$ cat src/rtl/ascon_bdi_packer.sv
// ascon_bdi_packer
//   Packs a byte-wide, typed input stream into CCW-bit words for the Ascon
//   core's bdi input. Each word carries an LSB-contiguous byte-valid mask and
//   type/eot/eoi side-band. The block has an assembly register and an output
//   register, so it accepts one byte per cycle while the core stalls on its
//   own schedule.
//
// Ports
//   clk, rst        clock; synchronous active-high reset
//   s_data[7:0]     input byte
//   s_type[3:0]     segment type of the byte
//   s_valid/s_ready byte handshake (s_ready is combinational)
//   s_last          byte ends its segment
//   s_eoi           byte ends all input (only honoured together with s_last)
//   bdi[CCW-1:0]    packed word; byte i in bits [8i+7:8i]; unused bytes zero
//   bdi_valid       byte mask; all zero means no word is held
//   bdi_ready       core accepts the held word
//   bdi_type        type of the held word
//   bdi_eot/bdi_eoi held word ends its segment / all input
//   err             sticky type-mismatch flag
//
// Configuration
//   ASCON_BDI_PACKER_TYPECHK_EN: when defined, a byte whose type differs from
//   the word being assembled is dropped, err is set, and the partial word is
//   sealed with eot = 1. When undefined, the word takes its type from its
//   first byte and err is tied to 0.

module ascon_bdi_packer #(
    parameter  int CCW   = 32,
    localparam int CCWD8 = CCW / 8
) (
    input  logic             clk,
    input  logic             rst,
    input  logic [7:0]       s_data,
    input  logic [3:0]       s_type,
    input  logic             s_valid,
    output logic             s_ready,
    input  logic             s_last,
    input  logic             s_eoi,
    output logic [CCW-1:0]   bdi,
    output logic [CCWD8-1:0] bdi_valid,
    input  logic             bdi_ready,
    output logic [3:0]       bdi_type,
    output logic             bdi_eot,
    output logic             bdi_eoi,
    output logic             err
);

    localparam int CNTW = $clog2(CCWD8 + 1);

    typedef enum logic [1:0] {
        EMPTY,
        PART,
        SEALED
    } asm_state_e;

    asm_state_e       asm_state_q;
    logic [CCW-1:0]   asm_data_q;
    logic [CNTW-1:0]  asm_cnt_q;
    logic [3:0]       asm_type_q;
    logic             asm_last_q;
    logic             asm_eoi_q;

    logic [CCW-1:0]   bdi_q;
    logic [CCWD8-1:0] bdi_valid_q;
    logic [3:0]       bdi_type_q;
    logic             bdi_eot_q;
    logic             bdi_eoi_q;

    logic             asm_sealed;
    logic             out_full;
    logic             xfer;
    logic             consume;
    logic             accept;
    logic             new_word;
    logic             type_bad;
    logic [CCWD8-1:0] xfer_mask;

    assign asm_sealed = (asm_state_q == SEALED);
    assign out_full   = |bdi_valid_q;
    assign xfer       = asm_sealed & (!out_full | bdi_ready);
    assign consume    = out_full & bdi_ready & !xfer;
    assign s_ready    = !asm_sealed | xfer;
    assign accept     = s_valid & s_ready;
    // A byte accepted while the sealed word moves out starts the next word.
    assign new_word   = xfer | (asm_state_q == EMPTY);

`ifdef ASCON_BDI_PACKER_TYPECHK_EN
    assign type_bad = accept & !new_word & (s_type != asm_type_q);
`else
    assign type_bad = 1'b0;
`endif

    // NOTE: every variable assigned in always_comb gets a default first, so
    // no path can leave it unassigned and infer a latch.
    always_comb begin
        xfer_mask = '0;
        for (int i = 0; i < CCWD8; i++) begin
            xfer_mask[i] = (CNTW'(i) < asm_cnt_q);
        end
    end

    // NOTE: sequential state uses non-blocking assignments only, so every
    // right-hand side sees the pre-edge value regardless of statement order.
    always_ff @(posedge clk) begin
        if (rst) begin
            asm_state_q <= EMPTY;
            asm_data_q  <= '0;
            asm_cnt_q   <= '0;
            asm_type_q  <= '0;
            asm_last_q  <= 1'b0;
            asm_eoi_q   <= 1'b0;
            bdi_q       <= '0;
            bdi_valid_q <= '0;
            bdi_type_q  <= '0;
            bdi_eot_q   <= 1'b0;
            bdi_eoi_q   <= 1'b0;
        end else begin
            // Assembly register. A transfer frees it; a byte accepted in the
            // same cycle overrides the restart below.
            if (xfer) begin
                asm_state_q <= EMPTY;
                asm_cnt_q   <= '0;
            end
            if (accept) begin
                if (new_word) begin
                    asm_data_q  <= {{(CCW-8){1'b0}}, s_data};
                    asm_cnt_q   <= CNTW'(1);
                    asm_type_q  <= s_type;
                    asm_last_q  <= s_last;
                    asm_eoi_q   <= s_last & s_eoi;
                    asm_state_q <= (s_last || CCWD8 == 1) ? SEALED : PART;
                end else if (type_bad) begin
                    // Drop the byte and close the partial word as a segment
                    // end so the core is never left waiting on it.
                    asm_last_q  <= 1'b1;
                    asm_eoi_q   <= 1'b0;
                    asm_state_q <= SEALED;
                end else begin
                    asm_data_q[8*asm_cnt_q +: 8] <= s_data;
                    asm_cnt_q   <= asm_cnt_q + CNTW'(1);
                    asm_last_q  <= s_last;
                    asm_eoi_q   <= s_last & s_eoi;
                    if (s_last || asm_cnt_q == CNTW'(CCWD8 - 1)) begin
                        asm_state_q <= SEALED;
                    end
                end
            end

            // Output register: load on transfer, clear on a plain consume,
            // otherwise hold every bdi* output unchanged.
            if (xfer) begin
                bdi_q       <= asm_data_q;
                bdi_valid_q <= xfer_mask;
                bdi_type_q  <= asm_type_q;
                bdi_eot_q   <= asm_last_q;
                bdi_eoi_q   <= asm_eoi_q;
            end else if (consume) begin
                bdi_q       <= '0;
                bdi_valid_q <= '0;
                bdi_eot_q   <= 1'b0;
                bdi_eoi_q   <= 1'b0;
            end
        end
    end

`ifdef ASCON_BDI_PACKER_TYPECHK_EN
    logic err_q;

    always_ff @(posedge clk) begin
        if (rst) begin
            err_q <= 1'b0;
        end else if (type_bad) begin
            err_q <= 1'b1;
        end
    end

    assign err = err_q;
`else
    assign err = 1'b0;
`endif

    assign bdi       = bdi_q;
    assign bdi_valid = bdi_valid_q;
    assign bdi_type  = bdi_type_q;
    assign bdi_eot   = bdi_eot_q;
    assign bdi_eoi   = bdi_eoi_q;

endmodule
$ cat config.mk
export PLATFORM = asap7
export DESIGN_NAME = ascon_bdi_packer
export DESIGN_NICKNAME = d
export VERILOG_FILES = /design/src/rtl/ascon_bdi_packer.sv
export SDC_FILE = /design/constraint.sdc
export NUM_CORES = 1
export LEC_CHECK = 0
export ABC_AREA = 1
export BUFFER_PORTS_ARGS = -buffer_cell BUFx4_ASAP7_75t_R
export CAP_MARGIN = 25
export CORE_UTILIZATION = 29
export CORNER = BC
export DETAILED_ROUTE_END_ITERATION = 10
export PLACE_DENSITY = 0.58
export SETUP_SLACK_MARGIN = 30.0
export SKIP_CTS_REPAIR_TIMING = 1
export SLEW_MARGIN = 10
export SYNTH_ARGS = -nofsm -noshare
export SYNTH_HDL_FRONTEND = slang
export SYNTH_SLANG_ARGS = --single-unit
$ cat constraint.sdc
# times in ps, capacitances in fF
create_clock -name clk -period 330 [get_ports clk]
set_input_delay 16.5 -clock clk [delete_from_list [all_inputs] [get_ports clk]]
set_output_delay 16.5 -clock clk [all_outputs]
set_load 0.5 [all_outputs]
$ cat asap7_excerpts/config.mk
# From asap7/config.mk (excerpt)
# A value set with ?= is a default, which the design's own settings replace.
export DONT_USE_CELLS          = *x1p*_ASAP7* *xp*_ASAP7*
export DONT_USE_CELLS          += SDF* ICG*
export IO_PLACER_H             ?= M4
export IO_PLACER_V             ?= M5
export MIN_ROUTING_LAYER       ?= M2
export MIN_CLK_ROUTING_LAYER   ?= M4
export MAX_ROUTING_LAYER       ?= M7
$ cat asap7_excerpts/tech.lef
# From asap7/lef/asap7_tech_1x_201209.lef (excerpt)
LAYER M1
  TYPE ROUTING ;
  DIRECTION VERTICAL ;
  PITCH 0.036 ;
  WIDTH 0.018 ;
END M1
LAYER M2
  TYPE ROUTING ;
  DIRECTION HORIZONTAL ;
  WIDTH 0.018 ;
  PITCH 0.045 0.036 ;
END M2
LAYER M3
  TYPE ROUTING ;
  DIRECTION VERTICAL ;
  PITCH 0.036 ;
  WIDTH 0.018 ;
END M3
LAYER M4
  TYPE ROUTING ;
  DIRECTION HORIZONTAL ;
  PITCH 0.048 ;
  WIDTH 0.024 ;
END M4
LAYER M5
  TYPE ROUTING ;
  DIRECTION VERTICAL ;
  PITCH 0.048 ;
  WIDTH 0.024 ;
END M5
LAYER M6
  TYPE ROUTING ;
  DIRECTION HORIZONTAL ;
  PITCH 0.064 ;
  WIDTH 0.032 ;
END M6
LAYER M7
  TYPE ROUTING ;
  DIRECTION VERTICAL ;
  PITCH 0.064 ;
  WIDTH 0.032 ;
  TYPE ROUTING ;
  DIRECTION VERTICAL ;
END M7
# From asap7/lef/asap7sc7p5t_28_R_1x_220121a.lef (excerpt)
SITE asap7sc7p5t
  CLASS CORE ;
  SIZE 0.054 BY 0.270 ;
END asap7sc7p5t
$ cat asap7_excerpts/setRC.tcl
# From asap7/setRC.tcl (excerpt)
# Resistance in kohm and capacitance in fF, per um of wire. Final timing uses extracted values instead.
set_layer_rc -layer M2 -resistance 4.62311E-02 -capacitance 1.84542E-01
set_layer_rc -layer M3 -resistance 3.63251E-02 -capacitance 1.53955E-01
set_layer_rc -layer M4 -resistance 2.03083E-02 -capacitance 1.89434E-01
set_layer_rc -layer M5 -resistance 1.93005E-02 -capacitance 1.71593E-01
set_layer_rc -layer M6 -resistance 1.18619E-02 -capacitance 1.76146E-01
set_layer_rc -layer M7 -resistance 1.25311E-02 -capacitance 1.47030E-01
set_wire_rc -signal -resistance 3.23151E-02 -capacitance 1.73323E-01
set_wire_rc -clock -resistance 5.13971E-02 -capacitance 1.44549E-01
$ cat asap7_excerpts/cells.lib
/* An excerpt, not the whole library; the values are those that the flow read. Cells: for some kinds
   of gate, the type with the most instances after synthesis of run 1. It also covers part of the
   worst setup path after layout of run 1. Delay tables are given for some arcs of that path, cut to
   the rows and columns near its slews and loads. The other tables are samples, cut to their first
   index points. All files have the units and conditions of the first. Everything else is left out.
   */
/* asap7/lib/NLDM/asap7sc7p5t_AO_RVT_FF_nldm_211120.lib.gz */
library (asap7sc7p5t_AO_RVT_FF_nldm_211120) {
  delay_model : table_lookup;
  capacitive_load_unit (1,ff);
  leakage_power_unit : "1pW";
  time_unit : "1ps";
  voltage_unit : "1V";
  nom_temperature : 0;
  nom_voltage : 0.77;
  operating_conditions (PVT_0P77V_0C) {
    process : 1;
    temperature : 0;
    voltage : 0.77;
  }
  lu_table_template (delay_template_7x7_x1) {
    variable_1 : input_net_transition;
    variable_2 : total_output_net_capacitance;
  }
  cell (AOI21x1_ASAP7_75t_R) {
    area : 0.11664;
    pin (Y) {
      direction : output;
      function : "(!A1 * !B) + (!A2 * !B)";
      timing () {
        related_pin : "A1";
        timing_sense : negative_unate;
        timing_type : combinational;
        cell_fall (delay_template_7x7_x1) {
          index_1 ("10, 20, 40");
          index_2 ("0.72, 1.44");
          values ( \
            "7.69023, 9.24866", \
            "9.59539, 11.6772", \
            "11.9973, 14.7353" \
          );
        }
      }
    }
    pin (A1) {
      direction : input;
      capacitance : 1.23979;
    }
    pin (A2) {
      direction : input;
      capacitance : 1.08977;
    }
    pin (B) {
      direction : input;
      capacitance : 1.24162;
    }
  }
}
/* asap7/lib/NLDM/asap7sc7p5t_INVBUF_RVT_FF_nldm_220122.lib.gz */
library (asap7sc7p5t_INVBUF_RVT_FF_nldm_211120) {
  lu_table_template (delay_template_7x7_x1) {
    variable_1 : input_net_transition;
    variable_2 : total_output_net_capacitance;
  }
  cell (BUFx3_ASAP7_75t_R) {
    area : 0.08748;
    pin (Y) {
      direction : output;
      function : "A";
      timing () {
        related_pin : "A";
        timing_sense : positive_unate;
        timing_type : combinational;
        cell_rise (delay_template_7x7_x1) {
          index_1 ("40, 80");
          index_2 ("11.52, 23.04, 46.08");
          values ( \
            "29.4169, 39.6587, 60.0748", \
            "34.2457, 44.549, 64.9698" \
          );
        }
      }
    }
    pin (A) {
      direction : input;
      capacitance : 0.693513;
    }
  }
  cell (INVx1_ASAP7_75t_R) {
    area : 0.04374;
    leakage_power () {
      value : 32.6162;
    }
    pin (Y) {
      direction : output;
      function : "!A";
      timing () {
        related_pin : "A";
        timing_sense : negative_unate;
        timing_type : combinational;
        cell_fall (delay_template_7x7_x1) {
          index_1 ("20, 40, 80");
          index_2 ("0.72, 1.44");
          values ( \
            "7.4414, 10.1602", \
            "9.35102, 13.0167", \
            "11.6061, 16.525" \
          );
        }
      }
    }
    pin (A) {
      direction : input;
      capacitance : 0.683716;
    }
  }
}
/* asap7/lib/NLDM/asap7sc7p5t_OA_RVT_FF_nldm_211120.lib.gz */
library (asap7sc7p5t_OA_RVT_FF_nldm_211120) {
  cell (OA21x2_ASAP7_75t_R) {
    area : 0.10206;
    leakage_power () {
      value : 118.393;
    }
    pin (Y) {
      direction : output;
      function : "(A1 * B) + (A2 * B)";
    }
    pin (A1) {
      direction : input;
      capacitance : 0.618357;
    }
    pin (A2) {
      direction : input;
      capacitance : 0.64849;
    }
    pin (B) {
      direction : input;
      capacitance : 0.636321;
    }
  }
}
/* asap7/lib/NLDM/asap7sc7p5t_SIMPLE_RVT_FF_nldm_211120.lib.gz */
library (asap7sc7p5t_SIMPLE_RVT_FF_nldm_250407) {
  lu_table_template (delay_template_7x7) {
    variable_1 : input_net_transition;
    variable_2 : total_output_net_capacitance;
  }
  power_lut_template (power_template_7x7) {
    variable_1 : input_transition_time;
    variable_2 : total_output_net_capacitance;
  }
  cell (NOR2x1_ASAP7_75t_R) {
    area : 0.08748;
    cell_leakage_power : 45.8729;
    leakage_power () {
      value : 45.8729;
    }
    pin (Y) {
      direction : output;
      function : "(!A * !B)";
      internal_power () {
        related_pin : "B";
        rise_power (power_template_7x7) {
          index_1 ("5, 10");
          index_2 ("0.72, 1.44, 2.88");
          values ( \
            "0.582777, 0.596245, 0.607077", \
            "0.567803, 0.578972, 0.593691" \
          );
        }
      }
    }
    pin (A) {
      direction : input;
      capacitance : 1.08944;
    }
    pin (B) {
      direction : input;
      capacitance : 1.10419;
    }
  }
  cell (NOR2x2_ASAP7_75t_R) {
    area : 0.1458;
    pin (Y) {
      direction : output;
      function : "(!A * !B)";
      timing () {
        related_pin : "B";
        timing_sense : negative_unate;
        timing_type : combinational;
        cell_rise (delay_template_7x7) {
          index_1 ("10, 20, 40");
          index_2 ("2.88, 5.76, 11.52");
          values ( \
            "9.57951, 13.4041, 20.9057", \
            "12.0381, 16.54, 24.08", \
            "15.2468, 21.14, 30.3126" \
          );
        }
      }
    }
    pin (A) {
      direction : input;
      capacitance : 2.10831;
    }
    pin (B) {
      direction : input;
      capacitance : 2.22658;
    }
  }
}
/* asap7/lib/NLDM/asap7sc7p5t_SEQ_RVT_FF_nldm_220123.lib */
library (asap7sc7p5t_SEQ_RVT_FF_nldm_220123) {
  lu_table_template (delay_template_7x7) {
    variable_1 : input_net_transition;
    variable_2 : total_output_net_capacitance;
  }
  power_lut_template (passive_power_template_7x1) {
    variable_1 : input_transition_time;
  }
  cell (DFFHQNx1_ASAP7_75t_R) {
    area : 0.2916;
    leakage_power () {
      value : 150.698;
    }
    pin (QN) {
      direction : output;
      function : "IQN";
      timing () {
        related_pin : "CLK";
        timing_sense : non_unate;
        timing_type : rising_edge;
        cell_rise (delay_template_7x7) {
          index_1 ("10, 20, 40");
          index_2 ("0.72, 1.44, 2.88");
          values ( \
            "35.3278, 38.6193, 44.0722", \
            "37.8917, 41.225, 46.6707", \
            "41.5975, 44.9369, 50.3807" \
          );
        }
      }
    }
    pin (CLK) {
      direction : input;
      capacitance : 0.52201;
      internal_power () {
        when : "(!D * !QN)";
        fall_power (passive_power_template_7x1) {
          index_1 ("5, 10, 20");
          values ( \
            "0.729938, 0.724046, 0.718802" \
          );
        }
      }
    }
    pin (D) {
      direction : input;
      capacitance : 0.62135;
    }
    ff (IQN,IQNN) {
      clocked_on : "CLK";
      next_state : "!D";
    }
  }
}
## Cells and area after synthesis of run 1, for the excerpt's cell types

Instances and area:

| cell | count | area of all instances (µm²) |
|---|---|---|
| INVx1 | 93 | 4.068 |
| DFFHQNx1 | 85 | 24.786 |
| NOR2x1 | 61 | 5.336 |
| OA21x2 | 50 | 5.103 |
| AOI21x1 | 38 | 4.432 |
| NOR2x2 | 1 | 0.146 |
| other types (10) | 170 | 15.440 |
| all cells | 498 | 59.311 |

## Cell delays on the worst setup path of the routed design of run 1

Extracted parasitics: loads include the wires, and delays are computed at the effective capacitance, not at the whole load.

- Kind: register to register
- Clock arrival at the launching flip-flop: 48.1 ps

Arc by arc:

| cell | arc | edges | wire delay to the input (ps) | input transition (ps) | fanout | output load (fF) | cell delay (ps) |
|---|---|---|---|---|---|---|---|
| DFFHQNx1 | CLK to QN | rise to rise | 0.0 | 20.9 | 2 | 1.96 | 43.3 |
| INVx2 | A to Y | rise to fall | 0.1 | 20.6 | 4 | 6.28 | 14.8 |
| NOR2x2 | B to Y | fall to rise | 0.3 | 19.9 | 8 | 8.92 | 20.3 |
| INVx1 | A to Y | rise to fall | 0.7 | 32.8 | 1 | 1.33 | 11.4 |
| OAI21x1 | A1 to Y | fall to rise | 0.1 | 14.1 | 9 | 9.97 | 33.7 |
| BUFx3 | A to Y | rise to rise | 0.9 | 66.8 | 17 | 23.43 | 39.6 |
| NOR2x1 | B to Y | rise to fall | 0.9 | 55.9 | 8 | 9.46 | 41.1 |
| NAND2x1 | A to Y | fall to rise | 1.2 | 60.1 | 1 | 1.26 | 22.2 |
| AOI21x1 | A1 to Y | rise to fall | 0.1 | 23.3 | 1 | 0.91 | 10.5 |

- Data arrival time: 289.4 ps
- Required time: 375.3 ps
- Slack: 85.8 ps

==> results of run 1 <==
[worst min path at each step]
stage	start	to	slack, ps	depth (start not counted)
final	rst	asm_data_q[28]	2	2
after global routing	s_last	asm_state_q[1]	2	4
after CTS	s_type[0]	asm_type_q[0]	-15	3
after detailed placement	s_data[0]	asm_data_q[0]	40	3
after floorplan	s_data[0]	asm_data_q[0]	21	2
after global placement	s_type[1]	asm_type_q[1]	40	3
[sequential cells by signal, indices dropped and copies added, names as in the netlist, 2 cells and up]
name         cells
asm_cnt_q        3
bdi             32
asm_type_q       4
asm_state_q      2
bdi_type         4
asm_data_q      32
bdi_valid        4
[where the power goes]
part	switching [uW]	internal, uW
Combinational	66.8	39.4
Clock	149	137
Sequential	5.53	398
Total	221	574
[layout make-up]
class	instances	area, um^2	area share [%]
Clock buffer	11	1.589	2.213
Multi-Input combinational cell	292	28.52	39.71
Inverter	95	4.199	5.847
Sequential cell	85	24.79	34.51
Tap cell	104	3.033	4.222
Tie cell	1	0.04374	0.06090
Timing Repair Buffer	98	8.981	12.51
Clock inverter	5	0.6707	0.9338
[cells by family after synthesis]
kind of cell	share of synthesized area [%]
compound gates	23.11
buf+inv	10.15
flops	41.79
other cells	0.07375
simple gates	24.88
[metal layers]
layer	wire, um	vias up	part of all wire (%)
M7	0	-	0
M6	0	0	0
M5	37	0	3.2
M4	78	42	6.8
M3	547	146	48
M2	476	2077	42
M1	-	1711	-
[placed cells by master, fill, tap and decap left out, types with 4 or more instances in the layout]
cell / n
INVx1: 93
DFFHQNx1: 85
BUFx4: 69
NOR2x1: 61
OA21x2: 50
NAND2x1: 49
AND3x1: 42
AOI21x1: 38
BUFx2: 32
OAI21x1: 29
AND2x2: 14
BUFx3: 6
AO21x1: 5
INVx3: 4
[metrics by stage]
step	instance area, um^2	utilization [%]	std cells	hold WS, ps	power [uW]
2_1_floorplan	59.31	-	498	20.94	496.8
3_3_place_gp	67.23	33.59	643	40.13	516.4
3_5_place_dp	67.23	33.59	643	40.40	517.6
4_1_cts	69.49	34.72	659	-14.89	791.6
5_1_grt	71.82	35.88	691	2.490	816.3
6_report	71.82	35.88	691	2.351	795.0
==> flow_summary.ini, run 1 <==
[synthesis]
yosysMostFrequentCell = INVx1
syn_area_um2 = 59.31
yosys_warnings = 1
synth.top_cells.by_count = 93 x INVx1, 85 x DFFHQNx1, 61 x NOR2x1
synthTopCellsByArea = DFFHQNx1 42%, NOR2x1 9.0%, OA21x2 8.6%, AOI21x1 7.5%, NAND2x1 7.4%
ys_ff_latch = 85
syn_nets = 516
yosysTopAreaCell = DFFHQNx1
syn-instance-count = 498
synth_ff_type = DFFHQNx1
synth_top_area_share_pct = 41.79
synthDistinctLibCells = 16
synth_area_per_cell_um2 = 0.1191
async_reset_ff_share_pct = 0
ys_seq_area_share_pct = 41.79

[sta]
tns_ps = 0
tightest_slew_ps = 117.9
fin_crit_ps = 244.2
finalHoldViolCount = 0
timing.slew.headroom_pct = 63.15
report.final.slew_viol_count = 0
skew_ps = 3.061
rsz0062_at_grt = no
finalCritPeriodShare_pct = 74.00
setup_viol = 0
max_freq_ghz = 4.095
worst_slack_ps = 85.81

[critical_path]
r2r_cells = 8
critPathLaunchType = register
path_max_fanout = 17
r2r-start = asm_state_q[0]
crit_path_end = asm_data_q[12]
max_stage_delay_ps = 43
crit_family = simple AND/OR/NAND/NOR gates
crit_path_top_delay_cell = DFFHQNx1
r2r-end = asm_data_q[12]
cp.depth = 8
critPathCaptureType = register
crit_buf_inv = 3
crit_type = register to register
startpoint = asm_state_q[0]
cp.required_ps = 375
crit_arrival_ps = 289
r2r_setup_slack_ps = 86
crit_chain = INVx2 -> NOR2x2 -> INVx1 -> OAI21x1 -> BUFx3 -> NOR2x1 -> NAND2x1 -> AOI21x1

[power]
ir_worst_vdd_uv = 4219
p_leak_uw = 0.04464
p_per_area_nw_per_um2 = 11070

[clock_network]
numCtsBuffers = 9
path_clk_slew_ps = 21
htree_num_levels = 3
insertion_delay_ps = 48
cts_sinks = 85
cts_tree = built
root_buffer = BUFx4
clock_path_buffers = 2

[routing]
drt_first_pass_iters = 3
wl_um = 1139
wire_per_inst_um = 1.648
via_count = 3976
route.detailed.drc = 0
drt_iter0_drc = 33
final_antenna_net_count = 0
viasPerCell = 5.754

[global_route]
grt_pass1_wl_um = 1798
grt_use_m4_pct = 2.253
grtUsagem2_pct = 11.38
use_m3_pct = 10.64
grt_use_total_pct = 5.326
grt_pass1_vias = 3745
grt_max_degree = 45
grt.busiest_layer = M2
grt_overflow = 0

[place]
hpwl_um = 860.1
preCtsSetupSlack_ps = 79.86
numPortBuffers = 60
place.gp.congestion = 0.5122

[floorplanning]
core_area_um2 = 200.2
fp-row-count = 52
ioPinCount = 62
design.die.area_um2 = 265.7
die_w_um = 16.30
initial_core_util_pct = 29.63
die_y_um = 16.30

[cells_and_area]
fillers = 986
num_antenna_cells = 0
area_delta_synth_final_pct = 21.09
layout-drive-gt1-share_pct = 31.01
fin_nets = 600

[outcome]
status = finished clean

[flow_run]
cap_violations = 0

[hold_path]
hp-class = primary input to register
(Power assumes the default switching activity.)
==> run 2: changes to the inputs <==
PLACE_DENSITY = 0.59   (was 0.58)
clock period = 220 ps   (was 330 ps; I/O delays follow)
==> run 2 against run 1 <==
Against the previous run:
- critical path depth down 1
- clock power up 70%
- setup slack worse by 60 ps
- largest power group unchanged
- highest routed layer unchanged
==> flow_summary.ini, run 2 (same netlist as run 1, synthesis figures left out) <==
[outcome]
status = finished clean

[clock_network]
clock_path_buffers = 2
cts_sinks = 85
cts_tree = built
path_clk_slew_ps = 23
root_buffer = BUFx4
htree_num_levels = 3
insertion_delay_ps = 50
numCtsBuffers = 9

[power]
intPower_uw = 946.7
p_leak_uw = 0.05063
pwr-share-seq_pct = 46.9
switchingPower_uw = 344.5
ir_worst_vdd_uv = 4436
comb_power_share_pct = 15.5
power_uw = 1291
clkPwrFrac_pct = 37.7
swShare_pct = 26.68
p_per_area_nw_per_um2 = 16850

[global_route]
grt_overflow = 0
grt_pass1_vias = 3851
grt_max_degree = 34
grt_pass1_wl_um = 1896
grt_use_total_pct = 5.644

[cells_and_area]
fillers = 1004
area_delta_synth_final_pct = 29.23
layout-drive-gt1-share_pct = 36.26
fin_nets = 628
num_antenna_cells = 0
most-common-layout-cells = 90 x INVx1, 85 x DFFHQNx1, 69 x BUFx4
multi_input_area_um2 = 29.39
layout.cells.most_common = INVx1
final-seq-area_um2 = 24.79

[floorplanning]
core_area_um2 = 200.2
die_y_um = 16.30
design.die.area_um2 = 265.7
initial_core_util_pct = 29.63
ioPinCount = 62
die_w_um = 16.30
fp-row-count = 52

[critical_path]
path_max_fanout = 28
crit_arrival_ps = 229
cp.required_ps = 255
startpoint = bdi_valid[1]
r2r_cells = 7
crit_type = register to register
critPathCaptureType = register
crit_buf_inv = 1
crit_path_end = asm_cnt_q[0]
r2r-start = bdi_valid[1]
r2r_setup_slack_ps = 26
crit_family = compound AO/OA/AOI/OAI gates
crit_top_cell = NAND2x1
cp.depth = 7
crit_chain = NAND2x1 -> OAI21x1 -> NAND2x2 -> BUFx6f -> OA21x2 -> NAND2x1 -> AOI21x1
max_stage_delay_ps = 47
critPathLaunchType = register
crit_path_top_delay_cell = DFFHQNx1
r2r-end = asm_cnt_q[0]

[sta]
finalCritPeriodShare_pct = 88.17
rsz0062_at_grt = yes
report.final.slew_viol_count = 0
setup_viol = 0
timing.slew.headroom_pct = 63.93
skew_ps = 4.110
tns_ps = 0
finalHoldViolCount = 0
worst_hold_slack_ps = 2.535
max_freq_ghz = 5.156
tightest_slew_ps = 115.4
fin_crit_ps = 194.0
worst_slack_ps = 26.03

[routing]
viasPerCell = 5.720
wire_per_inst_um = 1.672
final_antenna_net_count = 0
drt_iter0_drc = 44
drt_first_pass_iters = 3
m3_length_um = 590
wl_um = 1202
wl_m2_um = 493
via_count = 4113
wl_m4_um = 86
route.detailed.drc = 0

[hold_path]
hp-class = primary input to register

[place]
hpwl_um = 887.9
preCtsSetupSlack_ps = 15.38
numPortBuffers = 60
place.gp.congestion = 0.5514

[flow_run]
cap_violations = 0
run 2: cell type report:
cell class | instances | area share (%)
tap | 104 | 3.957
inverter | 95 | 5.535
timing repair buffer | 126 | 16.38
clock inverter | 4 | 0.7419
clock buffer | 12 | 2.644
multi-input combinational | 292 | 38.35
sequential | 85 | 32.34
tie | 1 | 0.05707
run 2: power groups by stage:
stage	Sequential [uW]	Clock (uW)	Combinational, uW
final	605	486	200
after global routing	606	509	210
after detailed placement	629	0	158
after CTS	605	495	158
after floorplan	627	0	119
after global placement	629	0	157
run 2: worst register-to-register path, stage delays in order, from the launching register on:
cell	delay, ps
DFFHQNx1	47
NAND2x1	14
OAI21x1	22
NAND2x2	25
BUFx6f	24
OA21x2	31
NAND2x1	9
AOI21x1	9
run 2: worst min path at each step:
| stage | start | endpoint | depth (start not counted) |
|---|---|---|---|
| floorplan | s_data[0] | asm_data_q[0] | 2 |
| global placement | s_data[6] | asm_data_q[6] | 3 |
| detailed placement | s_data[5] | asm_data_q[5] | 3 |
| CTS | s_data[2] | asm_data_q[2] | 3 |
| global route | s_eoi | asm_eoi_q | 5 |
| finish | s_eoi | asm_eoi_q | 5 |
run 2: metal layers:
metal / vias up / GRT usage, % / part of all wire (%)
M5: 0 / 1.585 / 2.7
M7: - / 0 / 0
M1: 1767 / - / -
M4: 41 / 2.253 / 7.2
M6: 0 / 0 / 0
M3: 158 / 11.16 / 49
M2: 2147 / 12.53 / 41
run 2: stage by stage:
| step | std cells | utilization (%) | instance area [um^2] |
|---|---|---|---|
| 3_3_place_gp | 651 | 34.13 | 68.31 |
| 6_report | 719 | 38.29 | 76.65 |
| 4_1_cts | 667 | 35.42 | 70.90 |
| 3_5_place_dp | 651 | 34.13 | 68.31 |
| 5_1_grt | 719 | 38.29 | 76.65 |
| 2_1_floorplan | 498 | - | 59.34 |
==> run 3: changes to the inputs <==
BUFFER_PORTS_ARGS = -buffer_cell BUFx2_ASAP7_75t_R   (was -buffer_cell BUFx4_ASAP7_75t_R)
CORE_ASPECT_RATIO = 0.8   (was default)
PLACE_DENSITY = default   (was 0.59)
==> run 3 against run 2 <==
Against the previous run:
- first-iteration DRC count increased by 25%
- flip-flop and latch count unchanged
- non-clock buffer count decreased by 1
- via count increased by 1.3%
- clock skew decreased by 0.74 ps
- critical path depth increased by 3
- cell count decreased by 1.5%
- sequential share of layout area increased by 0.98 points
- register-to-register slack improved by 8 ps
- count of clock-buffer cells in the layout increased by 2
- critical endpoint is now asm_data_q[29]
- utilization decreased by 1.5 points
- largest cell class unchanged
- cell area decreased by 2.9%
==> flow_summary.ini, run 3 (same netlist as run 1, synthesis figures left out) <==
[critical_path]
max_stage_delay_ps = 44
crit_family = buffers and inverters
crit_arrival_ps = 222
crit_buf_inv = 5
crit_chain = INVx2 -> NOR2x2 -> INVx2 -> OAI21x1 -> BUFx6f -> INVx2 -> OAI21x1 -> BUFx6f -> NAND2x1 -> AOI21x1
path_max_fanout = 8
cp.required_ps = 256
r2r-start = asm_state_q[0]
critPathCaptureType = register
crit_path_top_delay_cell = DFFHQNx1
crit_type = register to register
crit_top_cell = INVx2
startpoint = asm_state_q[0]
critPathLaunchType = register

[power]
p_leak_uw = 0.04728
ir_worst_vdd_uv = 5969
p_per_area_nw_per_um2 = 18290

[place]
place.gp.congestion = 0.5384
numPortBuffers = 60
post_dp_cell_area_um2 = 65.97
hpwl_um = 900.2

[hold_path]
hp-start = bdi_ready
hp-class = primary input to register

[global_route]
grt_max_degree = 34
grt_overflow = 0
grt_use_total_pct = 5.563
grt_pass1_vias = 3795
grt_pass1_wl_um = 1862

[cells_and_area]
fin_nets = 627
most-common-layout-cells = 102 x BUFx2, 90 x INVx1, 85 x DFFHQNx1
layout.cells.most_common = BUFx2
fillers = 968
final_design_area_no_fill_um2 = 74.39
layout-drive-gt1-share_pct = 36.48
area_delta_synth_final_pct = 25.42
num_antenna_cells = 0
final_util_pct = 36.80

[clock_network]
clock_path_buffers = 2
htree_num_levels = 3
root_buffer = BUFx4
insertion_delay_ps = 49
numCtsBuffers = 9
path_clk_slew_ps = 21
cts_tree = built
cts_sinks = 85

[routing]
drt_iter0_drc = 55
via_count = 4166
wl_um = 1213
route.detailed.drc = 0
viasPerCell = 5.884
wire_per_inst_um = 1.713
final_antenna_net_count = 0
drt_first_pass_iters = 2

[sta]
timing.slew.headroom_pct = 58.76
tns_ps = 0
report.final.slew_viol_count = 0
setup_viol = 0
max_freq_ghz = 5.388
finalCritPeriodShare_pct = 84.37
skew_ps = 3.372
finalHoldViolCount = 0
tightest_slew_ps = 132.0
fin_crit_ps = 185.6
worst_hold_slack_ps = 1.053
rsz0062_at_grt = yes

[floorplanning]
design.die.area_um2 = 266.1
ioPinCount = 62
die_y_um = 14.79
fp-row-count = 47
die_w_um = 17.99
initial_core_util_pct = 29.34
core_area_um2 = 202.2

[flow_run]
cap_violations = 0

[outcome]
status = finished clean
==> run 3: final cells by class <==
cell class                 instances  area, um^2  share of cell area, %
multi-input combinational        292       29.51                  39.67
sequential                        85       24.79                  33.32
timing repair buffer             125       9.944                  13.37
inverter                          95       4.243                  5.704
tap                               94       2.741                  3.685
clock buffer                      14       2.697                  3.626
clock inverter                     2      0.4228                 0.5684
tie                                1     0.04374                0.05880
==> run 3: stage by stage <==
step                setup WS (ps)  total power (uW)  instances
floorplan                   24.18             746.1        498
global placement            6.455             775.7        641
detailed placement          2.594             776.9        641
CTS                         3.265              1331        657
global route                27.75              1392        708
finish                      34.40              1360        708
==> run 3: path summary, 6_finish.rpt <==
path                         end  slack, ps  cells past startpoint
hold / removal         asm_eoi_q          1                      5
setup / recovery  asm_data_q[29]         34                     10
hold reg to reg   asm_data_q[11]         47                      3
setup reg to reg  asm_data_q[29]         34                     10
==> run 3: power by group <==
part | internal (uW) | switching, uW
logic | 72.7 | 110
clock network | 347 | 225
registers | 596 | 8.61
total | 1020 | 344
==> run 3: worst register-to-register path, stage delays in order (launching register included) <==
cell and delay (ps):
DFFHQNx1 44, INVx2 15, NOR2x2 20, INVx2 8
OAI21x1 11, BUFx6f 19, INVx2 10, OAI21x1 8
BUFx6f 17, NAND2x1 12, AOI21x1 9
==> run 3: metal layers <==
metal,track usage [%],routed length (um)
M7,0,0
M6,0,0
M5,1.437,35
M4,2.898,93
M3,9.971,537
M2,12.96,547
